## config.mk

```make
export PLATFORM = asap7
export DESIGN_NAME = ctrl_pipe
export DESIGN_NICKNAME = d
export VERILOG_FILES = /design/src/rtl/ctrl_pipe.sv
export SDC_FILE = /design/constraint.sdc
export NUM_CORES = 1
export LEC_CHECK = 0
export BUFFER_PORTS_ARGS = -buffer_cell BUFx2_ASAP7_75t_R
export CAP_MARGIN = 0
export CELL_PAD_IN_SITES_DETAIL_PLACEMENT = 1
export CELL_PAD_IN_SITES_GLOBAL_PLACEMENT = 2
export CORE_AREA = 2.5 2.5 14.3 14.5
export CORNER = TC
export CTS_CLUSTER_SIZE = 8
export DETAILED_ROUTE_END_ITERATION = 16
export DIE_AREA = 0 0 16.8 17
export PLACE_DENSITY_LB_ADDON = 0.1
export RECOVER_POWER = 100
export SKIP_CTS_REPAIR_TIMING = 1
export SYNTH_ARGS = -nofsm -noshare
export SYNTH_HDL_FRONTEND = slang
export SYNTH_SLANG_ARGS = --single-unit
export TNS_END_PERCENT = 5
```

## constraint.sdc

```tcl
# times in ps, capacitances in fF
create_clock -name clk -period 360 [get_ports clk]
set_input_delay 18 -clock clk [delete_from_list [all_inputs] [get_ports clk]]
set_output_delay 18 -clock clk [all_outputs]
set_load 10 [all_outputs]
```

## src/rtl/ctrl_pipe.sv

```systemverilog
// ctrl_pipe: carries decode-stage control words through the EX, MEM and WB
// pipeline registers. It inserts a bubble on a load-use hazard and squashes
// younger instructions when a BEQ resolves taken in MEM. Saturating
// stall/flush event counters are kept for debug.
//
// Upstream protocol: the decode stage presents a word with id_valid. When
// stall is high the word is not consumed and must be re-presented unchanged
// next cycle. When flush is high the ID word is discarded and IF/ID is cleared.
module ctrl_pipe #(
   parameter int REG_AW = 5,
   parameter int CNT_W  = 16
) (
   input  logic              clk,
   input  logic              rst,
   input  logic              id_valid,
   input  logic              id_wen,
   input  logic              id_alusrc,
   input  logic [2:0]        id_aluop,
   input  logic              id_regdst,
   input  logic              id_branch,
   input  logic              id_memwrite,
   input  logic              id_memread,
   input  logic              id_memtoreg,
   input  logic [REG_AW-1:0] id_rs,
   input  logic [REG_AW-1:0] id_rt,
   input  logic [REG_AW-1:0] id_rd,
   input  logic              mem_zero,
   output logic              ex_alusrc,
   output logic [2:0]        ex_aluop,
   output logic [REG_AW-1:0] ex_dst,
   output logic              mem_memread,
   output logic              mem_memwrite,
   output logic [REG_AW-1:0] mem_dst,
   output logic              wb_wen,
   output logic              wb_memtoreg,
   output logic [REG_AW-1:0] wb_dst,
   output logic              stall,
   output logic              flush,
   output logic [CNT_W-1:0]  stall_cnt,
   output logic [CNT_W-1:0]  flush_cnt
);

   // One pipeline-stage record. An all-zero record is a bubble.
   typedef struct packed {
      logic              valid;
      logic              wen;
      logic              alusrc;
      logic [2:0]        aluop;
      logic              branch;
      logic              memwrite;
      logic              memread;
      logic              memtoreg;
      logic [REG_AW-1:0] dst;
   } stage_t;

   stage_t id_word;
   stage_t ex_q;
   stage_t mem_q;
   stage_t wb_q;

   logic uses_rt;
   logic load_use;
   logic branch_taken;

   logic [CNT_W-1:0] stall_cnt_q;
   logic [CNT_W-1:0] flush_cnt_q;

   // Build the incoming stage record, resolving the destination register;
   // an invalid ID slot becomes a bubble.
   always_comb begin
      id_word = '0;
      if (id_valid) begin
         id_word.valid    = 1'b1;
         id_word.wen      = id_wen;
         id_word.alusrc   = id_alusrc;
         id_word.aluop    = id_aluop;
         id_word.branch   = id_branch;
         id_word.memwrite = id_memwrite;
         id_word.memread  = id_memread;
         id_word.memtoreg = id_memtoreg;
         id_word.dst      = id_regdst ? id_rd : id_rt;
      end
   end

   // Hazard and branch detection. rt counts as a source only for R-type and
   // branch operands (alusrc=0) and for store data. Loads into r0 never
   // hazard. A taken branch overrides the stall because the stalled
   // instruction is being squashed anyway.
   always_comb begin
      uses_rt      = ~id_alusrc | id_memwrite;
      load_use     = ex_q.valid & ex_q.memread & ex_q.wen &
                     (ex_q.dst != '0) & id_valid &
                     ((ex_q.dst == id_rs) | ((ex_q.dst == id_rt) & uses_rt));
      branch_taken = mem_q.valid & mem_q.branch & mem_zero;
      stall        = load_use & ~branch_taken;
      flush        = branch_taken;
   end

   // Stage registers: a flush bubbles EX and MEM, a stall bubbles EX only,
   // and WB always takes whatever leaves MEM.
   always_ff @(posedge clk) begin
      if (rst) begin
         ex_q  <= '0;
         mem_q <= '0;
         wb_q  <= '0;
      end else begin
         wb_q  <= mem_q;
         mem_q <= branch_taken ? '0 : ex_q;
         ex_q  <= (branch_taken | load_use) ? '0 : id_word;
      end
   end

   // Saturating debug counters; each one holds at all-ones.
   always_ff @(posedge clk) begin
      if (rst) begin
         stall_cnt_q <= '0;
         flush_cnt_q <= '0;
      end else begin
         if (stall && (stall_cnt_q != '1))
            stall_cnt_q <= stall_cnt_q + CNT_W'(1);
         if (flush && (flush_cnt_q != '1))
            flush_cnt_q <= flush_cnt_q + CNT_W'(1);
      end
   end

   // Stage outputs; memory strobes and register write are qualified by valid.
   assign ex_alusrc    = ex_q.alusrc;
   assign ex_aluop     = ex_q.aluop;
   assign ex_dst       = ex_q.dst;
   assign mem_memread  = mem_q.valid & mem_q.memread;
   assign mem_memwrite = mem_q.valid & mem_q.memwrite;
   assign mem_dst      = mem_q.dst;
   assign wb_wen       = wb_q.valid & wb_q.wen;
   assign wb_memtoreg  = wb_q.memtoreg;
   assign wb_dst       = wb_q.dst;
   assign stall_cnt    = stall_cnt_q;
   assign flush_cnt    = flush_cnt_q;

   // WB keeps the full record for debug visibility; these fields drive nothing.
   logic unused_wb_fields;
   assign unused_wb_fields = ^{wb_q.alusrc, wb_q.aluop, wb_q.branch,
                               wb_q.memwrite, wb_q.memread};

endmodule

```

Word level (Yosys, flattened, before mapping) --
Cells that the tools add are included.
Operators by class: shift operators 0, equal/unequal tests 4, multiply operators 0, $lt $le $gt $ge 0, reduce and logical (&&, ||, !) cells 6, divide/modulo/power cells 0, add/sub/neg operators 2, bitwise gates (word level) 18, muxes and demuxes 2
Operator list (number):
- adder 16 x 1 -> 16 bit (second input constant) | 2
- != test 16 bit (second input constant) | 2
- two-way mux 15 bit | 1
- AND 1 bit | 12
- equality test 5 bit | 2
- two-way mux 5 bit | 1
- nonzero test 5 bit | 1
- OR reduction 2 bit | 2
- inverter 1 bit | 3
- OR 1 bit | 3
- OR reduction 3 bit | 1
- logical AND 1 bit | 2
Word-level totals: logic and storage cells 54, bits in writable memories 0, bits in latches 0, bits in registers 66, memories kept 0, memory bits (read-only) 0, bits of input ports 29

Logic depth before layout (Yosys ltp) --
Gate-level depths: netlist of run 1.
word-level depth 7, gate-level depth with buffers 7, depth with buffers taken out 6

Worst setup path after synthesis of run 1 --
Ideal clock, no wire load.
kind flip-flop to flip-flop, start point register ex_q (netlist bit ex_dst[0]), end point register stall_cnt_q[15], in the netlist stall_cnt[15], setup time 20.8 ps, path slack 50.0 ps, stages on the path, launching flop included 7, arrival 289.3 ps, cell sequence DFFHQNx1 XOR2x2 AND5x1 AO31x2 BUFx2 AND2x2 AO32x1
Between the ends: cells in the longest elaborated chain, start to end 6, elaborated cells on any way between the ends 10
RTL lines:
- start, declared | line 57 | stage_t ex_q;
- start signal, assigned | line 109 | ex_q <= (branch_taken | load_use) ? '0 : id_word;
- equality test 5 bit or nonzero test 5 bit (tied branches) | line 93, 92
- AND 1 bit (on tied branches) | line 93, 91
- OR 1 bit or AND 1 bit (tied branches) | line 93, 92
- AND 1 bit * | line 92 | (ex_q.dst != '0) & id_valid &
- AND 1 bit * | line 95 | stall = load_use & ~branch_taken;
- via stall | line 37 | output logic stall,
- logical AND 1 bit * | line 119 | if (stall && (stall_cnt_q != '1))
- end signal, assigned | line 120 | stall_cnt_q <= stall_cnt_q + CNT_W'(1);
- end, declared | line 65 | logic [CNT_W-1:0] stall_cnt_q;
Mark *: on every way through the listed nets, which the timed path passes. The rest lies on a longest branch. A chain may end at the register's enable or synchronous reset.

Worst setup path after layout of run 1 --
start point register ex_q (netlist bit ex_dst[3]), end point output port stall
Between the ends: cells in the longest elaborated chain, start to end 5, elaborated cells on any way between the ends 9
RTL lines (line):
- equality test 5 bit or nonzero test 5 bit (tied branches) | 93, 92
- AND 1 bit (on tied branches) | 93, 91
- OR 1 bit or AND 1 bit (tied branches) | 93, 92
- AND 1 bit * | 92
- AND 1 bit * | 95
- end, declared | 37
Mark *: on every way between the ends. The rest lies on a longest branch, timed or not.

==> impl_metrics.yaml, run 1 <==
place:
  dp_cells: 514
  place.port_buffers: 85
  place.gp.congestion: 0.522
  dp_hpwl_um: 879
power_and_ir_drop:
  seqPwrFrac: 0.428
  pwr-share-comb: 0.102
  power_switching_mw: 0.117
  p_int_mw: 0.403
  vdd_ir_drop_max_mv: 3.20
  netSwitchingFraction: 0.226
  leakage_nw: 56.6
  power_density_nw_per_um2: 8510
  clockPowerShare: 0.470
final_layout:
  antennaDiodeCount: 0
  instances_no_fill: 576
  area_delta_synth_final_pct: 28.3
  final_cell_mix: "BUFx2 (120), INVx1 (62), DFFHQNx1 (61)"
  final_common_cell: "BUFx2"
  drive_above_1_share: 0.476
  nNetsFinal: 514
floorplanning:
  die_h_um: 17
  fp.dieArea_um2: 286
  core_area_um2: 136
  die_x_um: 16.8
  start_util: 0.350
  core.rowCount: 43
  ios: 86
sta:
  rsz0062_at_grt: "no"
  worstMarginPinSlew_ps: 184
  fin_crit_sh: 0.974
  hold_violations: 0
  clock.fmax_ghz: 2.85
  slew_viol_final: 0
  fin_crit_ps: 351
  tns_ps: 0
  finClkSkew_ps: 3.83
  setup_viol: 0
  slew_headroom: 0.425
worst_setup_path:
  endpoint_kind: "output port"
  required_ps: 342
  crit_arrival_ps: 333
  path_class: "reg2out"
  path_max_fanout: 4
  startpoint_type: "flop"
detailed_routing:
  vias: 3467
  drt_pass1_iterations: 3
  via_per_inst: 6.02
  drt-wirelength-per-cell_um: 2.03
  drt_iter0_drc: 72
  antenna_left: 0
  drt-total-wl_um: 1170
  drc: 0
yosys:
  syn-num-nets: 401
  netlist_area_um2: 47.6
  ys_types: 33
  avgSynthCellArea_um2: 0.128
  ys_ff_latch: 66
  ys_seq_area_frac: 0.404
  dominantRegCellSynth: "DFFHQNx1"
  synthArstFlopShare: 0
  yosys_warnings: 1
  syn_inst: 372
hold_path:
  hold_class: "in2reg"
clock_tree:
  cts_max_path_buffers: 2
  cts.sinks: 66
  worstSkewPairLatency_ps: 64
  h-tree-depth: 3
  cts_tree: "done"
  cts.reportedPaths.clkPinSlew_ps: 24
  cts_root_buffer: "BUFx4"
  cts_made_buffers: 9
global_routing:
  grt_pass1_vias: 3173
  grt_pass1_wl_um: 1660
  grt_max_degree: 25
  grtUsageTotal: 0.0471
  grt-ovfl-total: 0
flow_run:
  maxCapViolCount: 0
outcome:
  status: "finished clean"
[power groups by stage]
stage	Sequential (mW)	Clock (mW)	Combinational [mW]
2_1_floorplan	0.231	0	0.0353
3_5_place_dp	0.232	0	0.0428
4_1_cts	0.223	0.248	0.0429
3_3_place_gp	0.232	0	0.0426
5_1_grt	0.222	0.256	0.0557
6_report	0.222	0.244	0.0532
[critical path: stages (launching register included)]
cell and delay (ps):
DFFHQNx2 67, BUFx2 30, XOR2x2 33, AND5x1 48, AO31x2 40, AND2x4 24, BUFx6f 23
[routing by layer]
metal | GRT usage | routed length, µm | up-vias | share of wire
M1 | - | - | 1442 | -
M2 | 0.0912 | 456 | 1828 | 0.39
M3 | 0.0817 | 513 | 143 | 0.44
M4 | 0.0339 | 127 | 54 | 0.11
M5 | 0.0273 | 75 | 0 | 0.064
M6 | 0 | 0 | 0 | 0
M7 | 0 | 0 | - | 0
[cells by family after synthesis]
group,Yosys count,synth area share
AO/OA/AOI/OAI,58,0.158
buffers and inverters,96,0.111
XOR/XNOR,16,0.0539
flip-flops,66,0.404
AND/OR/NAND/NOR,136,0.273
[metrics by stage]
stage / setup slack, ps / util / power (mW) / cell area, µm² / hold slack [ps]
final: 9.47 / 0.449 / 0.520 / 61.1 / 2.89
after floorplan: 50.0 / - / 0.266 / 47.6 / 25.0
after global placement: 37.0 / 0.398 / 0.274 / 54.1 / 41.9
after detailed placement: 36.6 / 0.398 / 0.275 / 54.1 / 42.1
after CTS: -37.6 / 0.419 / 0.513 / 57.0 / -30.8
after global routing: 2.07 / 0.449 / 0.534 / 61.1 / 0.487
[sequential cells by signal (all words and copies together), names as in the netlist, 3 cells and up]
name,count
ex_aluop,3
ex_dst,5
ex_q,6
flush_cnt,16
mem_dst,5
mem_q,6
stall_cnt,16
wb_dst,5
[final timing paths]
check | startpoint | to | slack, ps | depth (start not counted)
min reg2reg | ex_q[7] | mem_q[7] | 46 | 1
max reg2reg | ex_dst[3] | stall_cnt[10] | 26 | 7
max | ex_dst[3] | stall | 9 | 6
min | id_rd[3] | ex_dst[3] | 3 | 4
[synthesized netlist by cell type (8+ instances only)]
library cell	n	area share
DFFHQNx1	66	0.40
INVx1	63	0.058
NOR2x1	34	0.062
BUFx2	30	0.046
AND2x2	23	0.042
AND3x1	15	0.028
AO21x1	14	0.026
OR3x1	13	0.024
OR2x2	10	0.018
OA211x2	9	0.022
OR5x1	9	0.022
XOR2x2	9	0.030
AO31x2	8	0.039
OAI21x1	8	0.020
OR4x1	8	0.017
[layout make-up]
| class | count | area [µm²] |
|---|---|---|
| inverter | 63 | 2.77 |
| clock inverter | 1 | 0.117 |
| multi-input combinational | 211 | 23.6 |
| tap | 86 | 2.51 |
| timing repair buffer | 134 | 10.0 |
| sequential | 66 | 19.3 |
| clock buffer | 15 | 2.76 |
| fill | 904 | 75.0 |
(Power assumes the default switching activity.)
==> run 2, diff against run 1 <==
Settings changed: CORE_AREA 2.5 2.5 14.3 14.5 to 1 1 12.8 13, DIE_AREA 0 0 16.8 17 to 0 0 13.8 14, SETUP_SLACK_MARGIN from default to 50.0.
==> impl_metrics.yaml, run 2 (synthesized netlist as in run 1, its figures left out) <==
outcome:
  status: "finished clean"
clock_tree:
  cts_root_buffer: "BUFx4"
  cts_max_path_buffers: 2
  cts.sinks: 66
  cts.reportedPaths.clkPinSlew_ps: 23
  cts_tree: "done"
  worstSkewPairLatency_ps: 63
  h-tree-depth: 3
  cts_made_buffers: 9
sta:
  fin_crit_sh: 0.919
  setup_slack_ps: 29.2
  tns_ps: 0
  hold_violations: 0
  rsz0062_at_grt: "yes"
  finClkSkew_ps: 3.14
  setup_viol: 0
  fin_crit_ps: 331
  worstMarginPinSlew_ps: 112
  slew_headroom: 0.650
  fin_hold_ws_ps: 1.12
  clock.fmax_ghz: 3.02
  slew_viol_final: 0
flow_run:
  maxCapViolCount: 0
detailed_routing:
  drt-total-wl_um: 1070
  drc: 0
  drt-wirelength-per-cell_um: 1.85
  drt_pass1_iterations: 3
  vias: 3475
  drt_iter0_drc: 53
  antenna_left: 0
  via_per_inst: 5.99
worst_setup_path:
  path_buf_inv: 2
  critical-path-top-delay-family: "simple AND/OR/NAND/NOR gates"
  timing.rr.start: "ex_dst[2]"
  path_cells: "AND5x2 > OR5x1 > BUFx3 > NOR2x2 > AND2x4 > BUFx12f"
  required_ps: 342
  cpPeakStageDelay_ps: 71
  r2r_slack_ps: 33
  ff2ff_path_depth: 7
  path_class: "reg2out"
  path_max_fanout: 5
  crit_slowest_cell: "DFFHQNx2"
  crit_arrival_ps: 313
  startpoint_type: "flop"
  r2r_end: "stall_cnt[10]"
  endpoint_kind: "output port"
hold_path:
  hold_class: "in2reg"
  whs_path_depth: 2
  holdPathEnd: "flush_cnt[15]"
  hold_start: "rst"
final_layout:
  fin_area_um2: 61.5
  fillCellCount: 949
  final_common_cell: "BUFx2"
  nNetsFinal: 516
  final_cell_mix: "BUFx2 (118), INVx1 (63), DFFHQNx1 (61)"
  area_delta_synth_final_pct: 29.1
  drive_above_1_share: 0.478
  final_util: 0.440
  instances_no_fill: 580
  antennaDiodeCount: 0
floorplanning:
  core.rowCount: 44
  fp.dieArea_um2: 193
  die_x_um: 13.8
  core_area_um2: 140
  die_h_um: 14
  start_util: 0.340
  ios: 86
place:
  place.gp.congestion: 0.536
  dp_slack_ps: 41.8
  placed_cell_area_um2: 54.3
  dp_cells: 517
  place.port_buffers: 85
  dp_hpwl_um: 765
global_routing:
  grt-ovfl-total: 0
  grt_pass1_vias: 3328
  grt_max_degree: 23
  grtUsageTotal: 0.0643
  grt_pass1_wl_um: 1570
power_and_ir_drop:
  power_density_nw_per_um2: 8260
  vdd_ir_drop_max_mv: 2.61
  leakage_nw: 57.5
  total_power_mw: 0.508
-- run 2: changes by cell type in the layout (fill, tap and decap cells not counted), sizes merged --
cell	change
INV	+1
BUF	+1
-- run 2: power by group --
| group | switching (mW) | internal [mW] | total, mW |
|---|---|---|---|
| sequential | 0.00257 | 0.220 | 0.222 |
| combinational | 0.0282 | 0.0254 | 0.0536 |
| clock | 0.0851 | 0.147 | 0.232 |
| total | 0.116 | 0.392 | 0.508 |
-- run 2: worst max path at each step --
stage	start	end	slack [ps]	depth (start not counted)
2_1_floorplan	flush_cnt[2]	flush_cnt[14]	55	5
4_1_cts	ex_dst[1]	stall	-29	5
3_5_place_dp	flush_cnt[2]	flush_cnt[14]	42	5
5_1_grt	mem_q[14]	stall	13	6
6_report	ex_dst[3]	stall	29	6
3_3_place_gp	ex_dst[0]	stall_cnt[10]	45	5
-- run 2: worst reg2reg max path, stage delays in order, from the launching register on --
cell      delay, ps
DFFHQNx2         62
BUFx2            26
BUFx2            24
XNOR2x2          36
OR5x1            37
OA31x2           43
OR5x1            56
OA211x2          39
-- run 2: per-layer routing --
metal  wire length (µm)  track usage  vias up
M1                    -            -     1446
M2                  442        0.139     1811
M3                  504        0.119      161
M4                   73       0.0256       57
M5                   52       0.0325        0
M6                    0            0        0
M7                    0            0        -
-- run 2: layout make-up --
cell class,count,area (µm²),area share
clock inverters,2,0.175,0.00285
repair buffers,136,10.4,0.168
well taps,88,2.57,0.0417
inverters,63,2.76,0.0448
clock buffers,14,2.55,0.0415
multi-input cells,211,23.8,0.387
flip-flops and latches,66,19.3,0.314
==> run 3, diff against run 2 <==
Settings changed: BUFFER_PORTS_ARGS -buffer_cell BUFx2_ASAP7_75t_R to default, CORE_AREA 1 1 12.8 13 to 1 1 12.1 12.3, DIE_AREA 0 0 13.8 14 to 0 0 13.1 13.3, DONT_BUFFER_PORTS from default to 1.
==> impl_metrics.yaml, run 3 (synthesized netlist as in run 1, its figures left out) <==
final_layout:
  instances_no_fill: 516
  final_util: 0.458
  final_common_cell: "BUFx2"
  final_cell_mix: "BUFx2 (69), INVx1 (62), DFFHQNx1 (61)"
  antennaDiodeCount: 0
  nNetsFinal: 458
  area_delta_synth_final_pct: 17.8
  drive_above_1_share: 0.406
worst_setup_path:
  path_max_fanout: 6
  startpoint_type: "flop"
  crit_arrival_ps: 323
  endpoint_kind: "output port"
  path_class: "reg2out"
  r2r_slack_ps: 32
  timing.rr.start: "flush_cnt[2]"
  r2r_end: "flush_cnt[14]"
  ff2ff_path_depth: 5
  required_ps: 342
detailed_routing:
  via_per_inst: 6.33
  drc: 0
  antenna_left: 0
  drt_iter0_drc: 58
  vias: 3268
  drt-wirelength-per-cell_um: 2.02
  drt_pass1_iterations: 3
  drt-total-wl_um: 1040
sta:
  fin_crit_sh: 0.947
  clock.fmax_ghz: 2.93
  fin_hold_ws_ps: 3.66
  fin_crit_ps: 341
  slew_viol_final: 0
  slew_headroom: 0.462
  setup_viol: 0
  finClkSkew_ps: 3.73
  worstMarginPinSlew_ps: 172
  hold_violations: 0
  tns_ps: 0
  rsz0062_at_grt: "yes"
clock_tree:
  worstSkewPairLatency_ps: 63
  cts_max_path_buffers: 2
  cts.sinks: 66
  cts_made_buffers: 9
  cts_root_buffer: "BUFx4"
  h-tree-depth: 3
  cts.reportedPaths.clkPinSlew_ps: 24
  cts_tree: "done"
floorplanning:
  ios: 86
  core.rowCount: 41
  core_area_um2: 123
  die_x_um: 13.1
  fp.dieArea_um2: 174
  die_h_um: 13.3
  start_util: 0.389
power_and_ir_drop:
  power_density_nw_per_um2: 8480
  total_power_mw: 0.475
  leakage_nw: 48.6
  vdd_ir_drop_max_mv: 4.08
global_routing:
  grt-ovfl-total: 0
  grt_pass1_vias: 2911
  grtUsageTotal: 0.0673
  grt_pass1_wl_um: 1440
  grt_max_degree: 25
place:
  place.port_buffers: 0
  dp_cells: 434
  place.gp.congestion: 0.505
  dp_hpwl_um: 715
hold_path:
  hold_class: "in2reg"
  holdPathEnd: "ex_dst[3]"
  whs_path_depth: 4
  hold_start: "id_regdst"
outcome:
  status: "finished clean"
flow_run:
  maxCapViolCount: 0
run 3: how the worst max path moves through the flow:
stage,slack [ps],startpoint,cells past startpoint,endpoint
4_1_cts,-19,ex_dst[0],5,stall
5_1_grt,6,ex_dst[3],5,stall
3_3_place_gp,38,flush_cnt[2],5,flush_cnt[14]
3_5_place_dp,36,mem_q[14],6,flush_cnt[0]
2_1_floorplan,55,flush_cnt[2],5,flush_cnt[14]
6_report,19,ex_dst[3],5,stall
run 3: where the power goes:
part	internal [mW]	switching (mW)	leakage, nW
clock network	0.119	0.0869	3.21
registers	0.220	0.00286	14.8
logic	0.0222	0.0250	30.6
run 3: cell type report:
cell class,count,area (µm²)
Clock buffer,13,2.07
Clock inverter,3,0.277
Fill cell,794,66.5
Inverter,63,2.77
Multi-Input combinational cell,211,23.4
Sequential cell,66,19.3
Tap cell,82,2.39
Timing Repair Buffer,78,5.89
run 3: worst max-delay path, stage by stage, from the launching register on:
cell	delay, ps
DFFHQNx2	74
AND5x1	37
OR5x1	66
NOR2x1	25
AND2x2	31
BUFx6f	25
run 3: metrics by stage:
stage	instance area, µm²	setup slack [ps]
finish	56.1	19.0
global placement	48.7	37.7
global route	56.1	6.49
detailed placement	48.7	35.7
floorplan	47.7	55.2
CTS	51.1	-19.2
run 3: per-layer routing:
metal / share of wire / wire, µm / up-vias / track usage
M7: 0 / 0 / - / 0
M6: 0 / 0 / 0 / 0
M5: 0.053 / 55 / 0 / 0.0383
M4: 0.095 / 99 / 53 / 0.0374
M3: 0.45 / 471 / 150 / 0.117
M2: 0.40 / 416 / 1735 / 0.144
M1: - / - / 1330 / -
